$ cat src/rtl/gbe_tx_gmii.sv
// GMII transmit MAC stage: preamble/SFD insertion, short-frame padding, FCS append
// and inter-frame gap enforcement on a byte stream from the framer.
module gbe_tx_gmii #(
  parameter int IFG_BYTES = 12,
  parameter int MIN_FRAME = 60,
  parameter int MAX_FRAME = 1514,
  parameter int PAD_EN    = 1
) (
  input  logic       mac_clk,
  input  logic       mac_rst,
  input  logic [7:0] mac_tx_data,
  input  logic       mac_tx_dvld,
  output logic       mac_tx_ack,
  input  logic       tx_enable,
  output logic [7:0] gmii_txd,
  output logic       gmii_tx_en,
  output logic       gmii_tx_er,
  output logic       tx_busy,
  output logic       tx_frame_sent,
  output logic       tx_frame_err
);

  localparam logic [15:0] MIN_W    = 16'(MIN_FRAME);
  localparam logic [15:0] MAX_W    = 16'(MAX_FRAME);
  // IDLE itself supplies the last gap cycle, so IFG state lasts IFG_BYTES-1 cycles
  localparam logic [15:0] IFG_LAST = 16'(IFG_BYTES - 2);
  localparam logic [15:0] IFG_FULL = 16'(IFG_BYTES - 1);

  typedef enum logic [2:0] {
    ST_IDLE, ST_PRE, ST_DATA, ST_PAD, ST_FCS, ST_IFG
  } state_t;

  state_t      r_state;
  logic [2:0]  r_pre_cnt;
  logic [1:0]  r_fcs_idx;
  logic [15:0] r_byte_cnt;
  logic [15:0] r_ifg_cnt;
  logic [31:0] r_crc;
  logic        r_over;
  logic        r_err_pend;
  logic        r_ack;
  logic [7:0]  r_txd;
  logic        r_tx_en;
  logic        r_tx_er;
  logic        r_busy;
  logic        r_sent;
  logic        r_err;

  logic [15:0] w_cnt_inc;
  logic [31:0] w_crc_data;
  logic [31:0] w_crc_pad;
  logic [31:0] w_fcs;
  logic [7:0]  w_fcs_byte;

  // Reflected CRC-32, one byte per clock, LSB first
  function automatic logic [31:0] crc_byte(input logic [31:0] crc, input logic [7:0] d);
    logic [31:0] c;
    c = crc;
    for (int b = 0; b < 8; b++) begin
      c = (c[0] ^ d[b]) ? ((c >> 1) ^ 32'hEDB88320) : (c >> 1);
    end
    return c;
  endfunction

  assign w_cnt_inc  = (r_byte_cnt == 16'hFFFF) ? r_byte_cnt : r_byte_cnt + 16'd1;
  assign w_crc_data = crc_byte(r_crc, mac_tx_data);
  assign w_crc_pad  = crc_byte(r_crc, 8'h00);
  assign w_fcs      = ~r_crc;
  assign w_fcs_byte = w_fcs[{r_fcs_idx, 3'b000} +: 8];

  always_ff @(posedge mac_clk) begin
    if (mac_rst) begin
      r_state    <= ST_IDLE;
      r_pre_cnt  <= '0;
      r_fcs_idx  <= '0;
      r_byte_cnt <= '0;
      r_ifg_cnt  <= '0;
      r_crc      <= 32'hFFFFFFFF;
      r_over     <= 1'b0;
      r_err_pend <= 1'b0;
      r_ack      <= 1'b0;
      r_txd      <= 8'h00;
      r_tx_en    <= 1'b0;
      r_tx_er    <= 1'b0;
      r_busy     <= 1'b0;
      r_sent     <= 1'b0;
      r_err      <= 1'b0;
    end else begin
      r_ack  <= 1'b0;
      r_sent <= 1'b0;
      r_err  <= 1'b0;
      case (r_state)
        ST_IDLE: begin
          r_txd   <= 8'h00;
          r_tx_en <= 1'b0;
          r_tx_er <= 1'b0;
          if (mac_tx_dvld && tx_enable) begin
            r_state   <= ST_PRE;
            r_busy    <= 1'b1;
            r_tx_en   <= 1'b1;
            r_txd     <= 8'h55;
            r_pre_cnt <= '0;
          end
        end
        ST_PRE: begin
          if (r_pre_cnt == 3'd6) begin
            r_txd      <= 8'hD5;
            r_ack      <= 1'b1;
            r_state    <= ST_DATA;
            r_byte_cnt <= '0;
            r_crc      <= 32'hFFFFFFFF;
            r_over     <= 1'b0;
          end else begin
            r_txd     <= 8'h55;
            r_pre_cnt <= r_pre_cnt + 3'd1;
          end
        end
        ST_DATA: begin
          if (mac_tx_dvld) begin
            r_txd      <= mac_tx_data;
            r_crc      <= w_crc_data;
            r_byte_cnt <= w_cnt_inc;
            if (r_byte_cnt >= MAX_W) begin
              r_over  <= 1'b1;
              r_tx_er <= 1'b1;
            end
          end else if (r_byte_cnt == 16'd0) begin
            // Empty frame: one error symbol, then a full gap after it
            r_txd      <= 8'h00;
            r_tx_er    <= 1'b1;
            r_err_pend <= 1'b1;
            r_ifg_cnt  <= IFG_FULL;
            r_state    <= ST_IFG;
          end else if (r_over) begin
            r_txd     <= 8'h00;
            r_tx_en   <= 1'b0;
            r_tx_er   <= 1'b0;
            r_err     <= 1'b1;
            r_ifg_cnt <= IFG_LAST;
            r_state   <= ST_IFG;
          end else if ((PAD_EN != 0) && (r_byte_cnt < MIN_W)) begin
            r_txd      <= 8'h00;
            r_crc      <= w_crc_pad;
            r_byte_cnt <= w_cnt_inc;
            r_state    <= ST_PAD;
          end else begin
            r_txd     <= w_fcs[7:0];
            r_fcs_idx <= 2'd1;
            r_state   <= ST_FCS;
          end
        end
        ST_PAD: begin
          if (r_byte_cnt < MIN_W) begin
            r_txd      <= 8'h00;
            r_crc      <= w_crc_pad;
            r_byte_cnt <= w_cnt_inc;
          end else begin
            r_txd     <= w_fcs[7:0];
            r_fcs_idx <= 2'd1;
            r_state   <= ST_FCS;
          end
        end
        ST_FCS: begin
          if (r_fcs_idx == 2'd0) begin
            r_txd     <= 8'h00;
            r_tx_en   <= 1'b0;
            r_sent    <= 1'b1;
            r_ifg_cnt <= IFG_LAST;
            r_state   <= ST_IFG;
          end else begin
            r_txd     <= w_fcs_byte;
            r_fcs_idx <= r_fcs_idx + 2'd1;
          end
        end
        ST_IFG: begin
          r_txd      <= 8'h00;
          r_tx_en    <= 1'b0;
          r_tx_er    <= 1'b0;
          r_err      <= r_err_pend;
          r_err_pend <= 1'b0;
          if (r_ifg_cnt == 16'd0) begin
            r_state <= ST_IDLE;
            r_busy  <= 1'b0;
          end else begin
            r_ifg_cnt <= r_ifg_cnt - 16'd1;
          end
        end
        default: begin
          r_state <= ST_IDLE;
          r_busy  <= 1'b0;
        end
      endcase
    end
  end

  assign mac_tx_ack    = r_ack;
  assign gmii_txd      = r_txd;
  assign gmii_tx_en    = r_tx_en;
  assign gmii_tx_er    = r_tx_er;
  assign tx_busy       = r_busy;
  assign tx_frame_sent = r_sent;
  assign tx_frame_err  = r_err;

endmodule

$ cat config.mk
export PLATFORM = ihp-sg13g2
export DESIGN_NAME = gbe_tx_gmii
export DESIGN_NICKNAME = d
export VERILOG_FILES = /design/src/rtl/gbe_tx_gmii.sv
export SDC_FILE = /design/constraint.sdc
export NUM_CORES = 1
export LEC_CHECK = 0
export ABC_AREA = 1
export BUFFER_PORTS_ARGS = -buffer_cell sg13g2_buf_2
export CAP_MARGIN = 15
export CORE_UTILIZATION = 63
export DETAILED_ROUTE_END_ITERATION = 10
export GPL_TIMING_DRIVEN = 0
export PLACE_DENSITY = 0.89
export SETUP_SLACK_MARGIN = 0.02
export SYNTH_ARGS = -nofsm -noshare
export SYNTH_HDL_FRONTEND = slang
export SYNTH_SLANG_ARGS = --single-unit
$ cat constraint.sdc
create_clock -name mac_clk -period 1.9 [get_ports mac_clk]
set_clock_uncertainty 0.05 [all_clocks]
set_input_delay 0.19 -clock mac_clk [delete_from_list [all_inputs] [get_ports mac_clk]]
set_output_delay 0.19 -clock mac_clk [all_outputs]
set_load 0.01 [all_outputs]
==> insert_results.sql, run 1 <==
INSERT INTO impl_metrics (metric_group, metric, value, unit) VALUES
('power', 'vdd_ir_drop_max', '10.1', 'mV'),
('drt', 'drt.antenna.violating_nets', '0', ''),
('logic_synthesis', 'yosys.cell_types.count', '33', ''),
('placement', 'globalplace.congestion', '0.596', ''),
('sta', 'timing.final.crit_share', '98.0', '%'),
('drt', 'dr.first_iter.drc_count', '863', ''),
('status', 'run_status', 'finished, violations left', ''),
('cts', 'num_cts_buffers', '17', ''),
('floorplanning', 'core-area', '18900', 'µm²'),
('sta', 'max-slew-margin-rel', '80.8', '%'),
('cts', 'insertion_delay_of_the_later_clocked_pin_in_the_worst_skew_pair', '0.31', 'ns'),
('worst_setup_path', 'critPathKind', 'flop to flop', ''),
('worst_setup_path', 'worstReg2RegEnd', 'r_crc[5]$_SDFFE_PP1P_', ''),
('power', 'power.leakage', '364', 'nW'),
('cts', 'path_clk_slew', '0.03', 'ns'),
('floorplanning', 'die_area', '30400', 'µm²'),
('power', 'power.combinational.fraction', '56.2', '%'),
('sta', 'timing_hold_violations_final', '0', ''),
('sta', 'tightest_slew', '0.482', 'ns'),
('logic_synthesis', 'netlist.area_leader.share', '35.3', '%'),
('floorplanning', 'die_width', '174', 'µm'),
('placement', 'placed_cells_incl_taps', '1061', ''),
('drt', 'routed-via-count', '7578', ''),
('sta', 'fin_crit', '1.86', 'ns'),
('layout', 'final_cells', '1142', ''),
('logic_synthesis', 'netlist_area_before_placement', '12200', 'µm²'),
('grt', 'grt_antenna_before_repair', '0', ''),
('logic_synthesis', 'mux_cell_area_share_after_synthesis', '0', '%'),
('power', 'cellPowerDensity', '808', 'nW/µm²'),
('placement', 'placement.io_buffers', '22', ''),
('worst_setup_path', 'critical_path.cell_chain', 'buf_2, nor2_1, nand3_1, nor2_2, nand3_1, nor2b_2, buf_1, buf_2, nor2_1, a21oi_1, a21oi_1, a21oi_1, nand2b_1', ''),
('layout', 'antenna_cells_inserted', '0', ''),
('cts', 'cts-htree-levels', '4', ''),
('floorplanning', 'well_tap_count', '0', ''),
('logic_synthesis', 'yosys.area.top_type', 'dfrbpq_1', ''),
('grt', 'grt_use_total', '13.6', '%'),
('worst_setup_path', 'slowest_stage', 'buf_2', ''),
('floorplanning', 'start_util', '64.7', '%'),
('cts', 'clkSinkCount', '88', ''),
('worst_setup_path', 'critPathCaptureType', 'flop', ''),
('drt', 'dr_wl_metal4', '5.34', 'mm'),
('drt', 'post_route_wl', '32.2', 'mm'),
('logic_synthesis', 'post_synth_and_or_nand_nor_area_fraction', '21.4', '%'),
('status', 'failed_checks', 'fanout limit', ''),
('sta', 'report.final.slew_viol_count', '0', ''),
('job', 'maxCapViolCount', '0', ''),
('logic_synthesis', 'synth_common_cells', 'a21oi_1, nand2_1, xnor2_1', ''),
('grt', 'wire_length_of_the_first_global_routing_pass', '46.8', 'mm'),
('cts', 'cts_max_path_buffers', '2', ''),
('sta', 'fanout_violations', '1', ''),
('worst_setup_path', 'timing.reg2reg.setup_slack', '0.04', 'ns'),
('logic_synthesis', 'synth_top_cells_by_area', 'dfrbpq_1, xnor2_1, a21oi_1', ''),
('drt', 'viasPerCell', '6.64', ''),
('cts', 'cts_tree', 'done', ''),
('logic_synthesis', 'synth_seq_area_share', '35.3', '%'),
('floorplanning', 'standard_cell_row_count', '36', ''),
('grt', 'vias_in_the_first_global_route', '6712', ''),
('logic_synthesis', 'post_synth_xor_area_fraction', '15.8', '%'),
('worst_setup_path', 'arrival_time_at_the_worst_endpoint', '1.99', 'ns'),
('cts', 'postCtsHoldBufs', '0', ''),
('power', 'power.share.sequential', '28.1', '%'),
('worst_hold_path', 'min_path_type', 'input pin to flop', ''),
('worst_setup_path', 'maximum_fanout_along_the_worst_path', '8', ''),
('logic_synthesis', 'top_flip_flop_cell_by_instance_count_after_synthesis', 'dfrbpq_1', ''),
('worst_setup_path', 'required', '2.03', 'ns'),
('drt', 'routed-wl-metal3', '12.9', 'mm'),
('logic_synthesis', 'ys_seq_elements', '88', ''),
('power', 'share_clk_of_total_power', '15.7', '%'),
('worst_setup_path', 'worstRegToRegCells', '13', ''),
('floorplanning', 'boundaryPins', '26', ''),
('sta', 'finalSetupViolCount', '0', '');
worst max-delay path: cells and delay by family (launching register included):
kind / cells / cell delay (ns)
simple gates: 7 / 0.74
buf+inv: 3 / 0.45
flops: 1 / 0.17
compound gates: 3 / 0.34
state kept, by name (all words and copies together), names as in the netlist:
name and cells:
r_state 3, gmii_tx_en 1, tx_frame_sent 1, r_err_pend 1, r_byte_cnt 16, r_pre_cnt 3
tx_busy 1, r_fcs_idx 2, mac_tx_ack 1, gmii_tx_er 1, r_over 1, r_ifg_cnt 16
r_crc 32, tx_frame_err 1, gmii_txd 8
cell usage in the layout, fill, tap and decap left out, types with 5 or more instances in the layout:
cell,n
nor2_1,45
inv_2,9
inv_1,85
xnor2_1,115
buf_1,91
o21ai_1,82
nand3_1,25
a22oi_1,5
buf_16,16
nor3_2,6
buf_2,47
buf_8,16
nor2b_1,10
a221oi_1,18
nand2_2,17
a21oi_2,10
nor2_2,19
tiehi,88
nand4_1,7
xor2_1,18
a21o_1,5
nand2b_1,35
nand2_1,119
a21oi_1,120
nor3_1,18
buf_4,14
dfrbpq_1,87
per-layer routing:
layer / GRT usage [%] / up-vias / part of all wire (%)
Metal2: 34.2 / 3385 / 43
Metal5: 0.104 / - / 0.68
Metal3: 20.0 / 714 / 40
Metal4: 2.04 / 32 / 17
Metal1: - / 3447 / -
worst max path at each step:
stage | slack (ns) | end | depth (start not counted) | start
global placement | -0.16 | r_crc[29]$_SDFFE_PP1P_ | 14 | r_state[1]$_SDFFE_PP0P_
detailed placement | -0.67 | r_crc[30]$_SDFFE_PP1P_ | 17 | r_state[1]$_SDFFE_PP0P_
finish | 0.04 | r_crc[5]$_SDFFE_PP1P_ | 13 | r_byte_cnt[13]$_SDFFE_PP0P_
global route | -0.08 | r_crc[5]$_SDFFE_PP1P_ | 13 | r_byte_cnt[13]$_SDFFE_PP0P_
CTS | 0.02 | r_byte_cnt[5]$_SDFFE_PP0P_ | 19 | r_state[1]$_SDFFE_PP0P_
floorplan | 0.31 | r_ifg_cnt[10]$_SDFFE_PP0P_ | 11 | r_ifg_cnt[0]$_SDFFE_PP0P_
final cells by class:
type                            count  area [µm²]
Multi-Input combinational cell    685        6990
Buffer                             53         550
Sequential cell                    88        4310
Tie cell                           88         639
Clock inverter                      8        43.5
Inverter                           89         517
Clock buffer                       17         749
Timing Repair Buffer              114        1090
Fill cell                         749        3990
power groups by stage:
stage | sequential, mW | clock [mW] | combinational (mW)
after floorplan | 3.29 | 0 | 4.36
after global placement | 3.36 | 0 | 5.35
after detailed placement | 3.37 | 0 | 5.62
after CTS | 3.37 | 1.90 | 5.90
after global routing | 3.41 | 1.98 | 7.17
final | 3.38 | 1.89 | 6.75
stage by stage:
stage          setup slack [ns]  TNS [ns]  power, mW  cell area (µm²)  util [%]
6_report                 0.0375         0       12.0            14900      78.9
4_1_cts                  0.0155         0       11.2            14400      76.1
3_3_place_gp             -0.160     -1.66       8.70            13000      69.1
5_1_grt                 -0.0806    -0.677       12.6            14900      78.9
3_5_place_dp             -0.669    -28.03       8.99            13300      70.4
2_1_floorplan             0.305         0       7.65            12800         -
what timing repair did:
item / 4_1_cts / 5_1_grt
pin swaps: 11 / 22
hold endpoints to repair: 0 / 0
endpoints found under the setup margin: 79 / 74
gates resized for setup: 39 / 47
setup buffers: 17 / 40
cells by family after synthesis:
group,count (synthesis)
and+or+nand+nor,312
other,1
buffers and inverters,143
DFF,88
AOI/OAI and AO/OA,240
xor gates and xnor gates,133
Power figures use the tool's default switching activity.
==> run 2, diff against run 1 <==
--- a/config.mk
+++ b/config.mk
@@ -8,10 +8,11 @@
 export ABC_AREA = 1
 export BUFFER_PORTS_ARGS = -buffer_cell sg13g2_buf_2
 export CAP_MARGIN = 15
-export CORE_UTILIZATION = 63
+export CORE_UTILIZATION = 64
+export CTS_BUF_LIST = sg13g2_buf_8
 export DETAILED_ROUTE_END_ITERATION = 10
 export GPL_TIMING_DRIVEN = 0
-export PLACE_DENSITY = 0.89
+export PLACE_DENSITY = 0.9
 export SETUP_SLACK_MARGIN = 0.02
 export SYNTH_ARGS = -nofsm -noshare
 export SYNTH_HDL_FRONTEND = slang
==> run 2 against run 1 <==
The run still ends with fanout limit unresolved. First-iteration DRC count is 8.0% higher. Critical path depth is 6 higher. Worst setup slack better by 0.017 ns. Utilization is 1.0 points lower. Via count is 0.91% lower. Non-clock buffer count is 10 higher. Worst hold slack better by 0.083 ns. Highest routed layer unchanged.
==> insert_results.sql, run 2 (synthesis gave the netlist of run 1 again) <==
INSERT INTO impl_metrics (metric_group, metric, value, unit) VALUES
('worst_setup_path', 'path_buf_inv', '8', ''),
('sta', 'fanout_violations', '1', ''),
('layout', 'antenna_cells_inserted', '0', ''),
('cts', 'cts_tree', 'done', ''),
('grt', 'grt_max_degree', '17', ''),
('layout', 'drive_above_1_share', '13.8', '%'),
('sta', 'report.final.slew_viol_count', '0', ''),
('worst_setup_path', 'slowest_stage', 'dfrbpq_2', ''),
('power', 'internal-power', '6.60', 'mW'),
('grt', 'vias_in_the_first_global_route', '6599', ''),
('layout', 'largest_register_ffs', '32', ''),
('placement', 'placement.io_buffers', '22', ''),
('worst_setup_path', 'worstSetupStartpoint', 'r_state[1]$_SDFFE_PP0P_', ''),
('cts', 'cts.root.buffer_cell', 'buf_8', ''),
('placement', 'placed_cells_incl_taps', '1061', ''),
('worst_setup_path', 'cp_num_cells', '19', ''),
('floorplanning', 'die_area', '30000', 'µm²'),
('layout', 'most-common-layout-cells', 'a21oi_1, nand2_1, xnor2_1', ''),
('floorplanning', 'start_util', '65.1', '%'),
('drt', 'drt.antenna.violating_nets', '0', ''),
('status', 'run_status', 'finished, violations left', ''),
('drt', 'dr_wl_metal4', '5.41', 'mm'),
('layout', 'final_core_utilization', '77.8', '%'),
('layout', 'final.fill_count', '750', ''),
('placement', 'dpl.hpwl', '22.4', 'mm'),
('worst_setup_path', 'required', '1.95', 'ns'),
('worst_setup_path', 'worstRegToRegCells', '19', ''),
('placement', 'globalplace.congestion', '0.575', ''),
('layout', 'multiInputGateArea', '6970', 'µm²'),
('sta', 'setup_total_neg_slack', '0', 'ns'),
('floorplanning', 'core-area', '18700', 'µm²'),
('worst_setup_path', 'critPathCaptureType', 'flop', ''),
('drt', 'drtPass1Iterations', '5', ''),
('status', 'failed_checks', 'fanout limit', ''),
('worst_setup_path', 'timing.reg2reg.setup_slack', '0.05', 'ns'),
('sta', 'fin_crit', '1.85', 'ns'),
('grt', 'grt_antenna_before_repair', '0', ''),
('worst_setup_path', 'critPathLaunchType', 'flop', ''),
('floorplanning', 'standard_cell_row_count', '36', ''),
('worst_hold_path', 'min_path_type', 'input pin to flop', ''),
('power', 'cellPowerDensity', '772', 'nW/µm²'),
('cts', 'clkSinkCount', '88', ''),
('power', 'share_clk_of_total_power', '10.3', '%'),
('sta', 'fmax', '0.542', 'GHz'),
('cts', 'num_cts_buffers', '17', ''),
('layout', 'final_common_cell', 'a21oi_1', ''),
('power', 'vdd_ir_drop_max', '17.5', 'mV'),
('drt', 'routed-via-count', '7509', ''),
('sta', 'post-route-worst-setup-slack', '0.0542', 'ns'),
('worst_setup_path', 'timing.critical_path.max_delay_family', 'simple AND/OR/NAND/NOR gates', ''),
('layout', 'final_cells', '1152', ''),
('drt', 'dr.first_iter.drc_count', '932', ''),
('sta', 'finalSetupViolCount', '0', ''),
('grt', 'wire_length_of_the_first_global_routing_pass', '46.0', 'mm'),
('worst_setup_path', 'critPathKind', 'flop to flop', ''),
('drt', 'post-route-drc-count', '0', ''),
('worst_hold_path', 'hold_startpoint', 'mac_tx_data[5]', ''),
('layout', 'largest_register_by_flop_count', 'r_crc', ''),
('sta', 'max-slew-margin-rel', '81.6', '%'),
('drt', 'routedWlPerCell', '27.1', 'µm'),
('worst_setup_path', 'worstReg2RegEnd', 'r_byte_cnt[14]$_SDFFE_PP0P_', ''),
('worst_setup_path', 'critical_path.cell_chain', 'buf_8, inv_2, nor2_2, inv_2, nor2_2, buf_8, inv_4, nor2_2, inv_2, nor2_2, nor4_2, nand2_2, buf_8, buf_8, nor2_2, nand2_1, nand2_1, nand2_1, a21oi_1', ''),
('floorplanning', 'die_width', '173', 'µm'),
('layout', 'top_regs', 'r_crc: 32 flops, r_byte_cnt: 16 flops, r_ifg_cnt: 16 flops', ''),
('sta', 'tightest_slew', '0.461', 'ns'),
('worst_setup_path', 'maximum_fanout_along_the_worst_path', '8', ''),
('job', 'maxCapViolCount', '0', ''),
('worst_setup_path', 'critical_path.most_common_cell', 'nor2_2', ''),
('cts', 'path_clk_slew', '0.03', 'ns'),
('cts', 'cts-htree-levels', '4', ''),
('placement', 'preCtsSetupSlack', '-0.718', 'ns'),
('drt', 'routed-wl-metal3', '12.3', 'mm'),
('worst_setup_path', 'arrival_time_at_the_worst_endpoint', '1.90', 'ns'),
('sta', 'timing.final.crit_share', '97.1', '%'),
('floorplanning', 'well_tap_count', '0', ''),
('layout', 'number_of_nets_at_the_end_of_the_flow', '1158', ''),
('worst_hold_path', 'min_delay_path_depth', '3', ''),
('floorplanning', 'boundaryPins', '26', ''),
('grt', 'globalRoute.totalOverflow', '0', ''),
('grt', 'grt_use_total', '13.4', '%'),
('sta', 'timing_hold_violations_final', '0', ''),
('power', 'power.leakage', '367', 'nW'),
('floorplanning', 'dieHeight', '173', 'µm'),
('power', 'p_switching', '4.66', 'mW'),
('power', 'power.share.sequential', '30.3', '%'),
('drt', 'wl_metal2', '13.2', 'mm'),
('cts', 'insertion_delay_of_the_later_clocked_pin_in_the_worst_skew_pair', '0.23', 'ns'),
('power', 'power.combinational.fraction', '59.4', '%'),
('cts', 'cts_max_path_buffers', '2', ''),
('drt', 'post_route_wl', '31.2', 'mm'),
('layout', 'synthToLayoutAreaGrowth', '19.5', '%'),
('cts', 'postCtsHoldBufs', '0', ''),
('worst_setup_path', 'r2r_start', 'r_state[1]$_SDFFE_PP0P_', ''),
('worst_hold_path', 'worst_hold_path.endpoint', 'gmii_txd[5]$_SDFFE_PP0P_', ''),
('drt', 'viasPerCell', '6.52', ''),
('layout', 'ff_latch_area', '4320', 'µm²'),
('worst_setup_path', 'critical-path-max-stage-delay', '0.19', 'ns'),
('power', 'power.share.switching', '41.4', '%');
-- run 2: cell types whose count changed in the layout (fill, tap and decap cells not counted), sizes merged --
| cell | delta |
|---|---|
| buf | +10 |
-- run 2: final cells by class --
class	count	area share, %
Timing Repair Buffer	127	8.18
Clock inverter	8	0.298
Clock buffer	17	2.75
Inverter	89	3.52
Sequential cell	88	29.6
Multi-Input combinational cell	685	47.7
Tie cell	88	4.38
Buffer	50	3.53
-- run 2: per-layer routing --
layer   up-vias  share of wire [%]  global-route usage [%]
Metal5        -               0.89                       0
Metal3      765                 39                    19.1
Metal1     3472                  -                       -
Metal4       52                 17                    2.34
Metal2     3220                 42                    34.0
-- run 2: per-stage QoR --
stage | hold WS (ns) | power, mW | area [µm²]
2_1_floorplan | 0.215 | 7.65 | 12800
4_1_cts | 0.152 | 10.5 | 14100
3_3_place_gp | 0.227 | 8.71 | 13000
6_report | 0.166 | 11.3 | 14600
5_1_grt | 0.162 | 11.8 | 14600
3_5_place_dp | 0.232 | 9.02 | 13300
-- run 2: worst max-delay path by stage --
stage | end | slack, ns
global placement | r_crc[29]$_SDFFE_PP1P_ | -0.15
finish | r_byte_cnt[14]$_SDFFE_PP0P_ | 0.05
floorplan | r_ifg_cnt[10]$_SDFFE_PP0P_ | 0.31
detailed placement | r_crc[27]$_SDFFE_PP1P_ | -0.72
global route | r_ifg_cnt[0]$_SDFFE_PP0P_ | -0.03
CTS | r_crc[29]$_SDFFE_PP1P_ | 0.006
-- run 2: timing repair --
item,CTS,global route
setup endpoints to repair,78,71
pin swaps,12,25
resized for setup,43,42
setup buffers,21,49
-- run 2: power by group through the flow --
stage / registers [mW] / clock network, mW / logic [mW]
2_1_floorplan: 3.29 / 0 / 4.36
3_3_place_gp: 3.35 / 0 / 5.36
3_5_place_dp: 3.37 / 0 / 5.65
4_1_cts: 3.36 / 1.18 / 5.96
5_1_grt: 3.45 / 1.24 / 7.11
6_report: 3.41 / 1.16 / 6.69
-- run 2: worst min-delay path: cells and delay by family --
family / cells / cell delay (ns)
AO/OA/AOI/OAI: 2 / 0.15
buffers and inverters: 1 / 0.07
==> run 3, diff against run 2 <==
--- a/config.mk
+++ b/config.mk
@@ -6,11 +6,13 @@
 export NUM_CORES = 1
 export LEC_CHECK = 0
 export ABC_AREA = 1
-export BUFFER_PORTS_ARGS = -buffer_cell sg13g2_buf_2
+export ABC_CLOCK_PERIOD_IN_PS = 1900
 export CAP_MARGIN = 15
-export CORE_UTILIZATION = 64
+export CORE_UTILIZATION = 66
 export CTS_BUF_LIST = sg13g2_buf_8
 export DETAILED_ROUTE_END_ITERATION = 10
+export DONT_BUFFER_PORTS = 1
+export GPL_ROUTABILITY_DRIVEN = 0
 export GPL_TIMING_DRIVEN = 0
 export PLACE_DENSITY = 0.9
 export SETUP_SLACK_MARGIN = 0.02
==> run 3 against run 2 <==
The flow finishes with violations (fanout limit, setup timing). Die area shrank 2.4%. Register-to-register slack lost 0.07 ns. Cell count shrank 1.7%. Combinational power grew 0.7%. Sequential cell count is the same. Maximum frequency shrank 3.6%. Critical path type unchanged. Highest routed layer unchanged.
==> insert_results.sql, run 3 (synthesis gave the netlist of run 1 again) <==
INSERT INTO impl_metrics (metric_group, metric, value, unit) VALUES
('drt', 'dr.first_iter.drc_count', '1000', ''),
('layout', 'most-common-layout-cells', 'nand2_1, a21oi_1, xnor2_1', ''),
('grt', 'wire_length_of_the_first_global_routing_pass', '46.1', 'mm'),
('worst_setup_path', 'worstReg2RegEnd', 'r_byte_cnt[6]$_SDFFE_PP0P_', ''),
('worst_setup_path', 'timing.reg2reg.setup_slack', '-0.01', 'ns'),
('layout', 'drive_above_1_share', '12.5', '%'),
('worst_setup_path', 'required', '1.92', 'ns'),
('drt', 'routed-via-count', '7585', ''),
('power', 'power.leakage', '324', 'nW'),
('grt', 'vias_in_the_first_global_route', '6686', ''),
('floorplanning', 'die_area', '29300', 'µm²'),
('layout', 'synthToLayoutAreaGrowth', '18.4', '%'),
('worst_hold_path', 'min_path_type', 'input pin to flop', ''),
('worst_setup_path', 'slowest_stage', 'a221oi_1', ''),
('power', 'power.share.switching', '42.2', '%'),
('sta', 'grt_setup_unrepaired', 'yes', ''),
('layout', 'ff_latch_area', '4310', 'µm²'),
('cts', 'num_cts_buffers', '17', ''),
('layout', 'finalInstanceArea', '14500', 'µm²'),
('placement', 'placed_cells_incl_taps', '1039', ''),
('sta', 'worst_hold_slack', '0.0734', 'ns'),
('cts', 'insertion_delay_of_the_later_clocked_pin_in_the_worst_skew_pair', '0.23', 'ns'),
('sta', 'timing.final.crit_share', '101', '%'),
('status', 'failed_checks', 'fanout limit, setup timing', ''),
('power', 'internal-power', '6.58', 'mW'),
('worst_setup_path', 'critical-path-max-stage-delay', '0.20', 'ns'),
('worst_setup_path', 'timing.critical_path.max_delay_family', 'buffers and inverters', ''),
('worst_setup_path', 'arrival_time_at_the_worst_endpoint', '1.93', 'ns'),
('cts', 'cts_tree', 'done', ''),
('drt', 'routedWlPerCell', '29.0', 'µm'),
('layout', 'top_regs', 'r_crc: 32 flops, r_byte_cnt: 16 flops, r_ifg_cnt: 16 flops', ''),
('status', 'run_status', 'finished, violations left', ''),
('layout', 'multiInputGateArea', '6990', 'µm²'),
('cts', 'cts_max_path_buffers', '2', ''),
('worst_setup_path', 'r2r_start', 'r_state[1]$_SDFFE_PP0P_', ''),
('floorplanning', 'core-area', '17900', 'µm²'),
('floorplanning', 'start_util', '68.2', '%'),
('drt', 'drtPass1Iterations', '5', ''),
('sta', 'setup_total_neg_slack', '-0.0145', 'ns'),
('grt', 'grt_use_total', '14.1', '%'),
('layout', 'final.fill_count', '668', ''),
('sta', 'post-route-worst-setup-slack', '-0.0145', 'ns'),
('cts', 'clkSinkCount', '88', ''),
('worst_setup_path', 'critical_path.cell_chain', 'buf_8, inv_2, nor2_2, inv_2, nor2_2, buf_16, inv_4, nor2_2, inv_2, nor2_2, nor4_2, nand2_2, inv_2, buf_2, buf_4, nand2b_1, a221oi_1', ''),
('grt', 'globalRoute.totalOverflow', '0', ''),
('power', 'power.combinational.fraction', '59.3', '%'),
('placement', 'dpl.hpwl', '22.5', 'mm'),
('sta', 'report.final.slew_viol_count', '0', ''),
('worst_setup_path', 'critPathLaunchType', 'flop', ''),
('cts', 'cts.root.buffer_cell', 'buf_8', ''),
('layout', 'final_cells', '1132', ''),
('worst_setup_path', 'critPathCaptureType', 'flop', ''),
('drt', 'wl_metal2', '13.7', 'mm'),
('drt', 'drt.antenna.violating_nets', '0', ''),
('sta', 'fanout_violations', '1', ''),
('placement', 'post_place_instance_area', '13100', 'µm²'),
('layout', 'antenna_cells_inserted', '0', ''),
('layout', 'number_of_nets_at_the_end_of_the_flow', '1138', ''),
('sta', 'fin_crit', '1.91', 'ns'),
('layout', 'largest_register_ffs', '32', ''),
('power', 'vdd_ir_drop_max', '22.9', 'mV'),
('sta', 'max-slew-margin-rel', '80.6', '%'),
('drt', 'routed-wl-metal3', '12.7', 'mm'),
('placement', 'preCtsSetupSlack', '-0.600', 'ns'),
('cts', 'cts-htree-levels', '4', ''),
('power', 'share_clk_of_total_power', '10.5', '%'),
('power', 'power.share.sequential', '30.3', '%'),
('worst_setup_path', 'critPathKind', 'flop to flop', ''),
('placement', 'placement.io_buffers', '0', ''),
('sta', 'tightest_slew', '0.486', 'ns'),
('floorplanning', 'boundaryPins', '26', ''),
('worst_setup_path', 'maximum_fanout_along_the_worst_path', '8', ''),
('layout', 'largest_register_by_flop_count', 'r_crc', ''),
('worst_hold_path', 'hold_startpoint', 'mac_tx_data[5]', ''),
('grt', 'grt_antenna_before_repair', '0', ''),
('worst_hold_path', 'min_delay_path_depth', '2', ''),
('sta', 'fmax', '0.522', 'GHz'),
('drt', 'dr_wl_metal4', '6.20', 'mm'),
('floorplanning', 'well_tap_count', '0', ''),
('worst_hold_path', 'worst_hold_path.endpoint', 'gmii_txd[5]$_SDFFE_PP0P_', ''),
('sta', 'timing_hold_violations_final', '0', ''),
('worst_setup_path', 'path_buf_inv', '9', ''),
('power', 'p_switching', '4.81', 'mW'),
('cts', 'path_clk_slew', '0.04', 'ns'),
('job', 'maxCapViolCount', '0', ''),
('grt', 'grt_max_degree', '17', ''),
('worst_setup_path', 'worstRegToRegCells', '17', ''),
('sta', 'finalSetupViolCount', '1', ''),
('power', 'cellPowerDensity', '787', 'nW/µm²'),
('drt', 'post-route-drc-count', '0', ''),
('drt', 'viasPerCell', '6.70', ''),
('floorplanning', 'standard_cell_row_count', '35', ''),
('cts', 'postCtsHoldBufs', '0', ''),
('floorplanning', 'die_width', '171', 'µm'),
('floorplanning', 'dieHeight', '171', 'µm'),
('drt', 'post_route_wl', '32.8', 'mm');
-- run 3: cell count changes in the layout (fill, tap and decap cells not counted), moves of 3 or more --
| cell | previous run | this run |
|---|---|---|
| buf_2 | 50 | 28 |
| a21oi_2 | 7 | 10 |
| buf_8 | 33 | 29 |
| a21oi_1 | 123 | 120 |
| buf_4 | 10 | 14 |
-- run 3: timing repair --
action,in CTS,in global routing
endpoints found under the hold margin,0,0
setup buffers,25,46
pin swaps,14,26
setup endpoints to repair,77,71
gates resized for setup,48,41
-- run 3: cell type report --
| class | instances | area share [%] |
|---|---|---|
| multi-input combinational | 685 | 48.3 |
| clock buffer | 17 | 2.77 |
| inverter | 89 | 3.58 |
| timing repair buffer | 106 | 7.01 |
| clock inverter | 8 | 0.301 |
| sequential | 88 | 29.8 |
| buffer | 51 | 3.80 |
| tie | 88 | 4.42 |
-- run 3: routing by layer --
layer / part of all wire, % / vias to the layer above / global-route usage [%]
Metal5: 0.82 / - / 0
Metal4: 19 / 46 / 2.91
Metal3: 39 / 789 / 20.5
Metal2: 42 / 3325 / 34.8
Metal1: - / 3425 / -
-- run 3: power by group through the flow --
stage / registers (mW) / clock network (mW) / logic (mW)
floorplan: 3.29 / 0 / 4.36
global placement: 3.40 / 0 / 5.32
detailed placement: 3.41 / 0 / 5.59
CTS: 3.40 / 1.19 / 5.94
global route: 3.47 / 1.27 / 7.11
finish: 3.44 / 1.19 / 6.74
-- run 3: stage by stage --
| step | power, mW | util, % |
|---|---|---|
| 6_report | 11.4 | 80.8 |
| 5_1_grt | 11.9 | 80.8 |
| 4_1_cts | 10.5 | 77.8 |
| 3_5_place_dp | 9.00 | 73.1 |
| 3_3_place_gp | 8.72 | 71.7 |
| 2_1_floorplan | 7.65 | - |
-- run 3: how the worst max path moves through the flow --
stage | from | end | slack (ns) | cells after the start
after floorplan | r_ifg_cnt[0]$_SDFFE_PP0P_ | r_ifg_cnt[10]$_SDFFE_PP0P_ | 0.31 | 11
after global placement | r_state[1]$_SDFFE_PP0P_ | r_byte_cnt[0]$_SDFFE_PP0P_ | -0.08 | 16
after detailed placement | r_state[1]$_SDFFE_PP0P_ | gmii_txd[3]$_SDFFE_PP0P_ | -0.60 | 17
after CTS | r_state[1]$_SDFFE_PP0P_ | r_crc[24]$_SDFFE_PP1P_ | 0.03 | 18
after global routing | r_byte_cnt[11]$_SDFFE_PP0P_ | r_crc[16]$_SDFFE_PP1P_ | -0.09 | 15
final | r_state[1]$_SDFFE_PP0P_ | r_byte_cnt[6]$_SDFFE_PP0P_ | -0.01 | 17
